$ cat src/rtl/wb_stage.sv
// wb_stage: MEM/WB pipeline register and register-file write sequencer.
// Splits 64-bit results aimed at a general register pair into two writes.
module wb_stage #(
  parameter logic [4:0] ACC_REG = 5'd31
) (
  input  logic        clk,
  input  logic        res,
  input  logic        valid_in,
  output logic        ready_out,
  input  logic        regwrite_in,
  input  logic        memtoreg_in,
  input  logic        acc_in,
  input  logic [4:0]  reg_dst_in,
  input  logic [31:0] alu_result_in,
  input  logic [31:0] mem_data_in,
  input  logic [63:0] acc_result_in,
  output logic        regwrite,
  output logic        acc,
  output logic [4:0]  write_reg_num,
  output logic [31:0] write_data,
  output logic [63:0] write_data_acc,
  output logic        fwd_valid,
  output logic [4:0]  fwd_reg,
  output logic [31:0] fwd_data,
  output logic        pair_err
);

  typedef enum logic [1:0] {
    IDLE,
    WRITE,
    PAIR_HI
  } state_t;

  state_t      state;
  logic [4:0]  hi_reg;
  logic [31:0] hi_data;

  logic        accept;
  logic        is_zero;
  logic        is_acc;
  logic        is_wide;
  logic        is_pair;
  logic        is_top;
  logic [31:0] sel_data;

  assign ready_out = (state != PAIR_HI);
  assign accept    = valid_in && ready_out;

  assign is_zero  = (reg_dst_in == 5'd0);
  assign is_acc   = acc_in && (reg_dst_in == ACC_REG);
  assign is_wide  = acc_in && regwrite_in && !is_zero && !is_acc;
  // Only r1..r29 have a partner register; r30 gets the low half alone.
  assign is_pair  = is_wide && (reg_dst_in < 5'd30);
  assign is_top   = is_wide && !is_pair;
  assign sel_data = memtoreg_in ? mem_data_in : alu_result_in;

  always_ff @(posedge clk or negedge res) begin
    if (!res) begin
      state          <= IDLE;
      regwrite       <= 1'b0;
      acc            <= 1'b0;
      write_reg_num  <= 5'd0;
      write_data     <= 32'd0;
      write_data_acc <= 64'd0;
      pair_err       <= 1'b0;
      hi_reg         <= 5'd0;
      hi_data        <= 32'd0;
    end else begin
      unique case (1'b1)
        (state == PAIR_HI): begin
          regwrite      <= 1'b1;
          acc           <= 1'b0;
          write_reg_num <= hi_reg;
          write_data    <= hi_data;
          state         <= WRITE;
        end
        accept: begin
          regwrite      <= regwrite_in && !is_zero;
          acc           <= is_acc;
          write_reg_num <= reg_dst_in;
          if (is_acc) begin
            write_data_acc <= acc_result_in;
          end else if (acc_in) begin
            write_data <= acc_result_in[31:0];
          end else begin
            write_data <= sel_data;
          end
          hi_reg   <= reg_dst_in + 5'd1;
          hi_data  <= acc_result_in[63:32];
          pair_err <= pair_err | is_top;
          state    <= is_pair ? PAIR_HI : WRITE;
        end
        default: begin
          regwrite <= 1'b0;
          acc      <= 1'b0;
          state    <= IDLE;
        end
      endcase
    end
  end

  assign fwd_valid = regwrite;
  assign fwd_reg   = acc ? ACC_REG : write_reg_num;
  assign fwd_data  = acc ? write_data_acc[31:0] : write_data;

endmodule
$ cat config.mk
export PLATFORM = ihp-sg13g2
export DESIGN_NAME = wb_stage
export DESIGN_NICKNAME = d
export VERILOG_FILES = /design/src/rtl/wb_stage.sv
export SDC_FILE = /design/constraint.sdc
export NUM_CORES = 1
export LEC_CHECK = 0
export ABC_AREA = 1
export CORE_MARGIN = 20
export CORE_UTILIZATION = 50
export DETAILED_ROUTE_END_ITERATION = 10
export DONT_BUFFER_PORTS = 1
export HOLD_SLACK_MARGIN = 0.03
export PLACE_DENSITY = 0.67
export SLEW_MARGIN = 0
export SYNTH_ARGS = -nofsm -noshare
export SYNTH_HDL_FRONTEND = slang
export SYNTH_SLANG_ARGS = --single-unit
$ cat constraint.sdc
create_clock -name clk -period 0.8 [get_ports clk]
set_input_delay 0.16 -clock clk [delete_from_list [all_inputs] [get_ports clk]]
set_output_delay 0.16 -clock clk [all_outputs]
set_load 0.03 [all_outputs]
; ---- Yosys cells after proc, flatten, opt, wreduce, memory -nomap -nowiden
; Cells that the tools add are included.
[word_totals]
ff_bits = 143
latchBits = 0
ram_bits = 0
mem_bits_ro = 0
input_bits = 139
out_inout_bits = 143
elab_cells = 42
memories = 0
[op_classes]
n_addsub = 1
multipliers = 0
div = 0
n_lt_le_gt_ge = 1
n_eq_ne = 4
n_shift = 0
mux = 11
bitwise_logic = 1
reduce_logical = 15
[op_table]
columns = operator, count
row1 = $mux W32, 4
row2 = $pmux W32 S2, 1
row3 = $pmux W5 S2, 1
row4 = $logic_and A1 B1 Y1, 8
row5 = $add A5 B1 Y5 const B, 1
row6 = $eq A5 B5 Y1 const B, 1
row7 = $logic_not A5 Y1, 1
row8 = $lt A5 B5 Y1 const B, 1
row9 = $mux W5, 1
row10 = $ne A2 B2 Y1 const B, 2
row11 = $pmux W2 S2, 1
row12 = $reduce_and A2 Y1, 2
row13 = $logic_not A1 Y1, 3
row14 = $eq A2 B2 Y1 const B, 1
row15 = $mux W2, 1
row16 = $pmux W1 S2, 1
row17 = $reduce_bool A2 Y1, 1
row18 = $mux W1, 1
row19 = $or A1 B1 Y1, 1

; ---- Depth between registers and ports, before layout
; Gate-level depths: netlist of the first run.
[depth]
depth_word = 8
mapped_depth = 9
ltp_nobuf = 8

; ---- Worst setup path after synthesis of the first run
; OpenSTA, ideal clock, no wires.
[synth_path]
path_kind = reg2out
from = reg acc
to = out fwd_data[22]
arrival_time_ns = 0.880
required_ns = 0.640
slack_ns = -0.240
stages_incl_launch_ff = 5
n_path_buf = 2
path_cell_list = dfrbpq_1 buf_1 buf_1 nor2_1 a21oi_1
[synth_between]
elab_chain_len = 1
[synth_lines]
columns = item, line_no
row1 = from (decl), 18  ; output logic acc,
row2 = from (signal assigned), 79  ; acc <= is_acc;
row3 = $mux W32, 104  ; assign fwd_data = acc ? write_data_acc[31:0] : write_data;
row4 = to (decl), 24  ; output logic [31:0] fwd_data,
; Every way passes these cells.

; ---- Worst setup path in the final report of the first run
[layout_path]
from = reg acc
to = out fwd_data[13]
; The elaborated chain is that of the path after synthesis.

==> impl_metrics.tcl, run 1 <==
set metrics [dict create \
    dp.cells 1099 \
    cts-root-buf "buf_8" \
    power.total_uw 26200 \
    antenna_cells 0 \
    die_h_um 203.0 \
    dieWidth_um 203.0 \
    synthTopCellsByArea "dfrbpq_1 (53%), nand2_1 (17%), o21ai_1 (6.8%), nor2_1 (5.7%), inv_1 (3.0%)" \
    r2r-end "write_data_acc[15]" \
    rsz0062_at_grt "true" \
    irDropWorstVdd_uv 14870 \
    final_cell_count_no_fill 1308 \
    drcViolationCount 0 \
    timing.final.crit_share_pct 154.8 \
    synth_comb_area_leader "simple AND/OR/NAND/NOR gates" \
    worstMarginPinSlew_ns 0.4006 \
    end_kind "output pin" \
    top_regs "write_data_acc (64), hi_data (32), write_data (32)" \
    worstSetupPathType "register to output pin" \
    yosysTopAreaCell "dfrbpq_1" \
    layout-drive-gt1-share_pct 50.76 \
    whs_ns -0.08285 \
    max_freq_mhz 807.4 \
    fin_ws_ns -0.4386 \
    crit_slowest_cell "dfrbpq_2" \
    drtAntennaViolNets 0 \
    synth-compound-area-share_pct 9.299 \
    avgSynthCellArea_um2 14.57 \
    worst-path-max-fanout 7 \
    cellLeakagePower_uw 0.5045 \
    dpl_worst_slack_ns -0.5434 \
    htreeDepth 5 \
    syn_inst 912 \
    place.gp.congestion 0.5990 \
    rows 42 \
    synth_top_area_share_pct 52.72 \
    cp-start-kind "register" \
    cts_buffers 49 \
    violations "hold timing, fanout limit, setup timing" \
    ys_seq_elements 143 \
    drtPass1Iterations 6 \
    routedWlPerCell_um 39.43 \
    grt_start_max_net_pins 144 \
    cts.path.max_buffers 3 \
    portBuffers 0 \
    largest_reg_flops 64 \
    vias_per_cell 6.709 \
    muxShareOfSynthArea_pct 0 \
    syn2layout_area_growth_pct 80.69 \
    status "finished with violations" \
    finClkSkew_ns 0.005254 \
    io-pin-count 282 \
    yosysWarnings 1 \
    reg2reg_depth 10 \
    tapCellCount 0 \
    cap_viol_max_count 0 \
    clock-sinks 143 \
    synthesis.nets 1051 \
    reg2reg_slack_ns -0.39 \
    track_usage_pct 13.80 \
    largest_register "write_data_acc" \
    path_cells "buf_16 > buf_8 > nor2_1 > a21oi_2" \
    synth_common_cells "nand2_1 (307), dfrbpq_1 (143), nor2_1 (104)" \
    setup_tns_ns -57.57 \
    ys.flop_type "dfrbpq_1" \
    grt_overflow 0 \
    clk_latency_ns 0.38 \
    synth_area_um2 13290 \
    pwr_density_cell_nw_per_um2 1091 \
    finalSetupViolations 263 \
    min_path_type "input pin to async pin" \
    slew-limit-headroom_pct 84.02 \
    first_iter_violations 958 \
    drv_fanout 2 \
    r2r_start "state[0]" \
    finalMaxSlewViolations 0 \
    initial_core_util_pct 51.43 \
    synth_most_common_cell "nand2_1" \
    tritoncts "built" \
    required_ns 0.64 \
    yosys.area_share.simple_pct 29.15 \
    first_global_vias 7966 \
    dieArea_um2 41220 \
    finalHoldViolCount 97 \
    routed_wl_um 51580 \
    vias 8775 \
    cp.arrival_ns 1.08 \
    antenna_found_initial 0 \
    synthDistinctLibCells 21 \
    nets 1434 \
    synth-xor-area-share_pct 0.2185 \
    slowest_delay_ns 0.24 \
    ys_seq_area_share_pct 52.72 \
    finalCriticalPeriod_ns 1.239 \
    path_clk_slew_ns 0.03 \
    core_um2 25830 \
    grt_pass1_wl_um 64070 \
    dp_hpwl_um 26060 \
]
==> metrics by stage <==
step / utilization (%) / hold slack (ns) / area (µm²)
6_report: 92.93 / -0.08285 / 24010
3_5_place_dp: 60.21 / 0.2529 / 15550
5_1_grt: 92.93 / 0.02742 / 24010
4_1_cts: 85.99 / -0.07437 / 22210
3_3_place_gp: 60.10 / 0.2498 / 15530
2_1_floorplan: - / 0.2408 / 13890
==> placed cells by master (no fill, tap or decap), types with 41 or more instances in the layout <==
cell type / instances
nor2_1: 59
dlygate4sd3_1: 72
nor2_2: 49
dfrbpq_2: 103
nand3_1: 41
inv_1: 88
nand2_2: 186
nand2_1: 155
o21ai_1: 100
buf_1: 76
buf_8: 172
buf_16: 92
==> worst max-delay path, delay by kind of cell (launching register included) <==
family / cells / cell delay [ns]
simple gates: 1 / 0.14
flops: 1 / 0.24
buf+inv: 2 / 0.19
compound gates: 1 / 0.12
==> power breakdown <==
| group | switching, µW | total (µW) | internal (µW) |
|---|---|---|---|
| Clock | 2960 | 8950 | 5990 |
| Sequential | 759 | 11700 | 11000 |
| Combinational | 2680 | 5530 | 2840 |
==> metal layers <==
metal / track usage (%) / wire [µm] / vias up
Metal2: 37.16 / 27190 / 4342
Metal5: 0 / 75 / -
Metal4: 0.4792 / 4846 / 16
Metal1: - / - / 3752
Metal3: 19.63 / 19460 / 665
==> how the worst max path moves through the flow <==
stage	startpoint	to
floorplan	state[0]	write_data[29]
global placement	reg_dst_in[3]	write_data[13]
detailed placement	state[0]	write_data[5]
CTS	acc	fwd_data[29]
global route	acc	fwd_data[13]
finish	acc	fwd_data[13]
==> cell type report <==
cell class	instances	area [µm²]
clock buffer	49	1504
timing repair buffer	385	8702
inverter	78	468.1
multi-input combinational	638	6060
clock inverter	15	81.65
fill	500	1825
sequential	143	7192
==> kinds of logic (layout without fill, tap and decap cells) <==
group,Yosys count,after routing
and+or+nand+nor,501,501
xor gates and xnor gates,2,2
AOI/OAI and AO/OA,135,135
buffers and inverters,131,527
DFF,143,143
==> repair_timing <==
action / 4_1_cts / 5_1_grt
cloned: 0 / 0
setup buffers: 47 / 52
pin swaps: 21 / 71
hold buffers: 72 / 2
resized for setup: 568 / 221
endpoints found under the hold margin: 228 / 15
setup endpoints to repair: 283 / 279
Power figures use the tool's default switching activity.
==> run 2, diff against run 1 <==
==> constraint.sdc (replaced) <==
create_clock -name clk -period 0.8 [get_ports clk]
set_input_delay 0 -clock clk [delete_from_list [all_inputs] [get_ports clk]]
set_output_delay 0 -clock clk [all_outputs]
set_load 0.03 [all_outputs]
==> impl_metrics.tcl, run 2 (synthesis gave the netlist of run 1 again) <==
set metrics [dict create \
    routedWlPerCell_um 33.85 \
    antenna_found_initial 1 \
    finalSetupViolations 179 \
    finalMaxSlewViolations 0 \
    final_common_cell "nand2_1" \
    path_clk_slew_ns 0.03 \
    cellLeakagePower_uw 0.5356 \
    comb_power_share_pct 17.5 \
    drtPass1Iterations 5 \
    first_global_vias 7692 \
    htreeDepth 5 \
    wl_metal3_um 17810 \
    status "finished with violations" \
    clk_latency_ns 0.37 \
    drcViolationCount 0 \
    timing.final.crit_share_pct 139.6 \
    finalHoldViolCount 155 \
    worstMarginPinSlew_ns 0.3311 \
    drv_fanout 1 \
    crit_start "state[0]" \
    core_um2 25830 \
    top_layer "Metal5" \
    metal4_length_um 3493 \
    tritoncts "built" \
    dp.cells 1084 \
    grt_start_max_net_pins 144 \
    grt_overflow 0 \
    largest_register "write_data_acc" \
    dp_hpwl_um 25340 \
    finalCriticalPeriod_ns 1.117 \
    violations "hold timing, fanout limit, setup timing" \
    vias_per_cell 6.157 \
    pwr-share-clk_pct 35.7 \
    min_path_type "input pin to register" \
    cts-root-buf "buf_8" \
    drtAntennaViolNets 0 \
    end_kind "register" \
    rows 42 \
    power.total_uw 24390 \
    place.gp.congestion 0.6051 \
    die_h_um 203.0 \
    worstSetupPathType "register to register" \
    wirelength_metal2_um 24130 \
    first_iter_violations 632 \
    routed_wl_um 45460 \
    finClkSkew_ns 0.007972 \
    cts.path.max_buffers 3 \
    grt_pass1_wl_um 59820 \
    cp.arrival_ns 1.37 \
    cp-start-kind "register" \
    nets 1452 \
    mostFrequentLayoutCells "nand2_1 (198), dlygate4sd3_1 (148), nand2_2 (143)" \
    p_sw_share_pct 23.67 \
    fin_ws_ns -0.3167 \
    layout-drive-gt1-share_pct 32.13 \
    postPlaceCellArea_um2 15200 \
    slew-limit-headroom_pct 86.80 \
    cts_buffers 49 \
    tapCellCount 0 \
    max_freq_mhz 895.5 \
    dieWidth_um 203.0 \
    portBuffers 0 \
    p_int_uw 18610 \
    top_regs "write_data_acc (64), hi_data (32), write_data (32)" \
    dieArea_um2 41220 \
    pwr_density_cell_nw_per_um2 1107 \
    worst-path-max-fanout 8 \
    final_cell_area_um2 22030 \
    io-pin-count 282 \
    hold_start "reg_dst_in[0]" \
    seq_power_share_pct 46.8 \
    r2r_start "state[0]" \
    clock-sinks 143 \
    initial_core_util_pct 51.43 \
    cap_viol_max_count 0 \
    vias 8269 \
    rsz0062_at_grt "true" \
    final_cell_count_no_fill 1343 \
    required_ns 1.06 \
    p_sw_uw 5774 \
    whs_ns -0.2786 \
    track_usage_pct 12.83 \
    irDropWorstVdd_uv 27050 \
    syn2layout_area_growth_pct 65.81 \
    largest_reg_flops 64 \
]
run 2: cell count changes in the layout (fill, tap and decap cells not counted), sizes merged:
cell         change
dlygate4sd3     +76
buf             -59
antennanp       +17
dlygate4sd2      +1
run 2: cell type report:
class / instances / area, µm²
Fill cell: 756 / 3803
Multi-Input combinational cell: 638 / 5893
Clock buffer: 49 / 1504
Clock inverter: 15 / 81.65
Antenna cell: 17 / 92.53
Inverter: 78 / 455.4
Timing Repair Buffer: 403 / 6991
Sequential cell: 143 / 7013
run 2: final timing paths:
check,depth (start not counted),endpoint,slack [ns]
setup / recovery,10,write_data[15],-0.32
hold / removal,1,hi_reg[0],-0.28
setup reg to reg,10,write_data[15],-0.32
hold reg to reg,2,write_data_acc[40],0.29
max in group asynchronous,0,write_data_acc[18],0.79
min in group asynchronous,0,write_data_acc[57],-0.27
run 2: power groups by stage:
stage	clock network (µW)	registers, µW	logic [µW]
after global routing	9050	11500	4520
after global placement	0	11300	2940
final	8700	11400	4280
after floorplan	0	11800	1490
after CTS	8630	11300	3790
after detailed placement	0	11400	2990
run 2: repair_timing:
action / in CTS / in global routing
resized for setup: 175 / 166
setup endpoints to repair: 178 / 197
hold buffers: 143 / 8
pin swaps: 14 / 40
setup buffers: 18 / 11
hold endpoints to repair: 286 / 131
run 2: per-stage QoR:
step / TNS, ns / hold slack (ns) / setup slack [ns] / util (%)
6_report: -33.51 / -0.2786 / -0.3167 / 85.28
5_1_grt: -43.22 / -0.2946 / -0.3468 / 85.28
4_1_cts: -25.56 / -0.2972 / -0.2007 / 79.54
3_5_place_dp: -21.44 / 0.09461 / -0.2493 / 58.84
3_3_place_gp: -18.29 / 0.09120 / -0.2101 / 58.84
2_1_floorplan: -14.86 / 0.08084 / -0.1410 / -
run 2: metal layers:
metal	global-route usage, %	up-vias
Metal1	-	3813
Metal2	33.39	3996
Metal3	19.00	454
Metal4	0.6283	6
Metal5	0	-
run 2: critical path, stage by stage (launching register included):
cell	delay [ns]
dfrbpq_1	0.18
inv_2	0.03
nand2_2	0.05
nand2_2	0.11
buf_8	0.15
buf_2	0.10
nor2_1	0.10
nand2_1	0.11
nand2_1	0.07
nand2_2	0.06
nand2_2	0.03
==> run 3, diff against run 2 <==
--- a/config.mk
+++ b/config.mk
@@ -6,8 +6,10 @@
 export NUM_CORES = 1
 export LEC_CHECK = 0
 export ABC_AREA = 1
+export CORE_ASPECT_RATIO = 0.75
 export CORE_MARGIN = 20
 export CORE_UTILIZATION = 50
+export CTS_BUF_LIST = sg13g2_buf_2 sg13g2_buf_4 sg13g2_buf_8
 export DETAILED_ROUTE_END_ITERATION = 10
 export DONT_BUFFER_PORTS = 1
 export HOLD_SLACK_MARGIN = 0.03
==> impl_metrics.tcl, run 3 (synthesis gave the netlist of run 1 again) <==
set metrics [dict create \
    dp.cells 1091 \
    grt_pass1_wl_um 63730 \
    dieArea_um2 41350 \
    cellLeakagePower_uw 0.5219 \
    portBuffers 0 \
    critical_path.top_delay_family "simple AND/OR/NAND/NOR gates" \
    tritoncts "built" \
    grt_start_max_net_pins 144 \
    worstSetupPathType "register to register" \
    pwr_density_cell_nw_per_um2 1034 \
    cts-root-buf "buf_8" \
    drtPass1Iterations 5 \
    largest_reg_flops 64 \
    first_global_vias 7971 \
    drv_fanout 1 \
    routedWlPerCell_um 36.05 \
    r2r-end "write_data_acc[10]" \
    top_regs "write_data_acc (64), hi_data (32), write_data (32)" \
    finClkSkew_ns 0.007608 \
    path_clk_slew_ns 0.03 \
    finalMaxSlewViolations 0 \
    dieWidth_um 228.2 \
    nets 1455 \
    worst-path-buf-inv 4 \
    tapCellCount 0 \
    die_h_um 181.2 \
    cap_viol_max_count 0 \
    core_um2 25540 \
    reg2reg_slack_ns -0.33 \
    vias 8372 \
    final_cell_count_no_fill 1329 \
    clock-sinks 143 \
    largest_register "write_data_acc" \
    fin_ws_ns -0.3338 \
    antenna_cells 0 \
    whs_ns -0.1925 \
    initial_core_util_pct 52.02 \
    max_freq_mhz 882.0 \
    cts_buffers 49 \
    antenna_found_initial 0 \
    place.gp.congestion 0.5857 \
    drcViolationCount 0 \
    wl_metal3_um 19010 \
    first_iter_violations 726 \
    end_kind "register" \
    worstMarginPinSlew_ns 0.2919 \
    rsz0062_at_grt "true" \
    cts.path.max_buffers 3 \
    wirelength_metal2_um 24980 \
    r2r_start "state[0]" \
    cp.arrival_ns 1.30 \
    dp_hpwl_um 25940 \
    slowest_delay_ns 0.18 \
    status "finished with violations" \
    drtAntennaViolNets 0 \
    timing.final.crit_share_pct 141.7 \
    metal4_length_um 3796 \
    htreeDepth 5 \
    io-pin-count 282 \
    irDropWorstVdd_uv 20130 \
    vias_per_cell 6.299 \
    finalCriticalPeriod_ns 1.134 \
    clk_latency_ns 0.31 \
    fillers 690 \
    slew-limit-headroom_pct 88.36 \
    reg2reg_depth 9 \
    track_usage_pct 13.64 \
    finalHoldViolCount 144 \
    final_core_util_pct 86.86 \
    cp-start-kind "register" \
    required_ns 0.96 \
    crit_slowest_cell "dfrbpq_1" \
    routed_wl_um 47910 \
    grt_overflow 0 \
    final_common_cell "nand2_2" \
    finalSetupViolations 179 \
    worst-path-max-fanout 7 \
    rows 36 \
    mostFrequentLayoutCells "nand2_2 (191), nand2_1 (150), buf_1 (149)" \
    min_path_type "input pin to async pin" \
    syn2layout_area_growth_pct 66.97 \
    path_cells "inv_2 > nand2_2 > nand3_1 > nor2_2 > buf_8 > buf_2 > buf_8 > nand2_2 > o21ai_1" \
    violations "hold timing, fanout limit, setup timing" \
    layout-drive-gt1-share_pct 35.74 \
]
## run 3: cell count changes in the layout (fill, tap and decap cells not counted), sizes merged
cell,delta
dlygate4sd2,-3
dlygate4sd3,-24
antennanp,-17
buf,+30
## run 3: repair_timing
item,4_1_cts,5_1_grt
pin swaps,58,34
setup buffers,53,18
resized for setup,313,128
endpoints found under the setup margin,176,181
hold buffers,120,4
endpoints found under the hold margin,286,81
## run 3: area by class of cell
class / count / area [µm²] / share of cell area [%]
clock buffer: 49 / 1156 / 5.210
clock inverter: 15 / 81.65 / 0.3680
inverter: 78 / 471.7 / 2.126
multi-input combinational: 638 / 6118 / 27.58
sequential: 143 / 7007 / 31.59
timing repair buffer: 406 / 7350 / 33.13
## run 3: worst max-delay path by stage
| stage | slack (ns) | cells after the start | startpoint | to |
|---|---|---|---|---|
| floorplan | -0.14 | 8 | state[0] | write_data[29] |
| global placement | -0.27 | 9 | state[0] | write_data[20] |
| detailed placement | -0.39 | 9 | state[0] | write_data_acc[3] |
| CTS | -0.24 | 9 | state[0] | write_data_acc[1] |
| global route | -0.40 | 9 | state[0] | write_data_acc[10] |
| finish | -0.33 | 9 | state[0] | write_data_acc[10] |
## run 3: metrics by stage
stage                     cell area (µm²)  total power, µW  setup slack, ns  setup TNS [ns]
after floorplan                     13840            13310          -0.1410          -14.86
after global placement              15200            14270          -0.2722          -21.84
after detailed placement            15200            14330          -0.3940          -27.27
after CTS                           21500            22240          -0.2358          -29.40
after global routing                22180            23570          -0.4023          -47.06
final                               22180            22940          -0.3338          -34.07
## run 3: metal layers
metal   GRT usage [%]  up-vias  part of all wire, %
Metal4         0.9561       15                  7.9
Metal2          35.05     4045                   52
Metal3          20.22      515                   40
Metal5              0        -                 0.25
Metal1              -     3797                    -
## run 3: report_power, final
| group | total, µW | switching [µW] | internal (µW) |
|---|---|---|---|
| Sequential | 11400 | 623 | 10800 |
| Combinational | 4440 | 2570 | 1870 |
| Clock | 7110 | 2570 | 4540 |
| Total | 22900 | 5760 | 17200 |
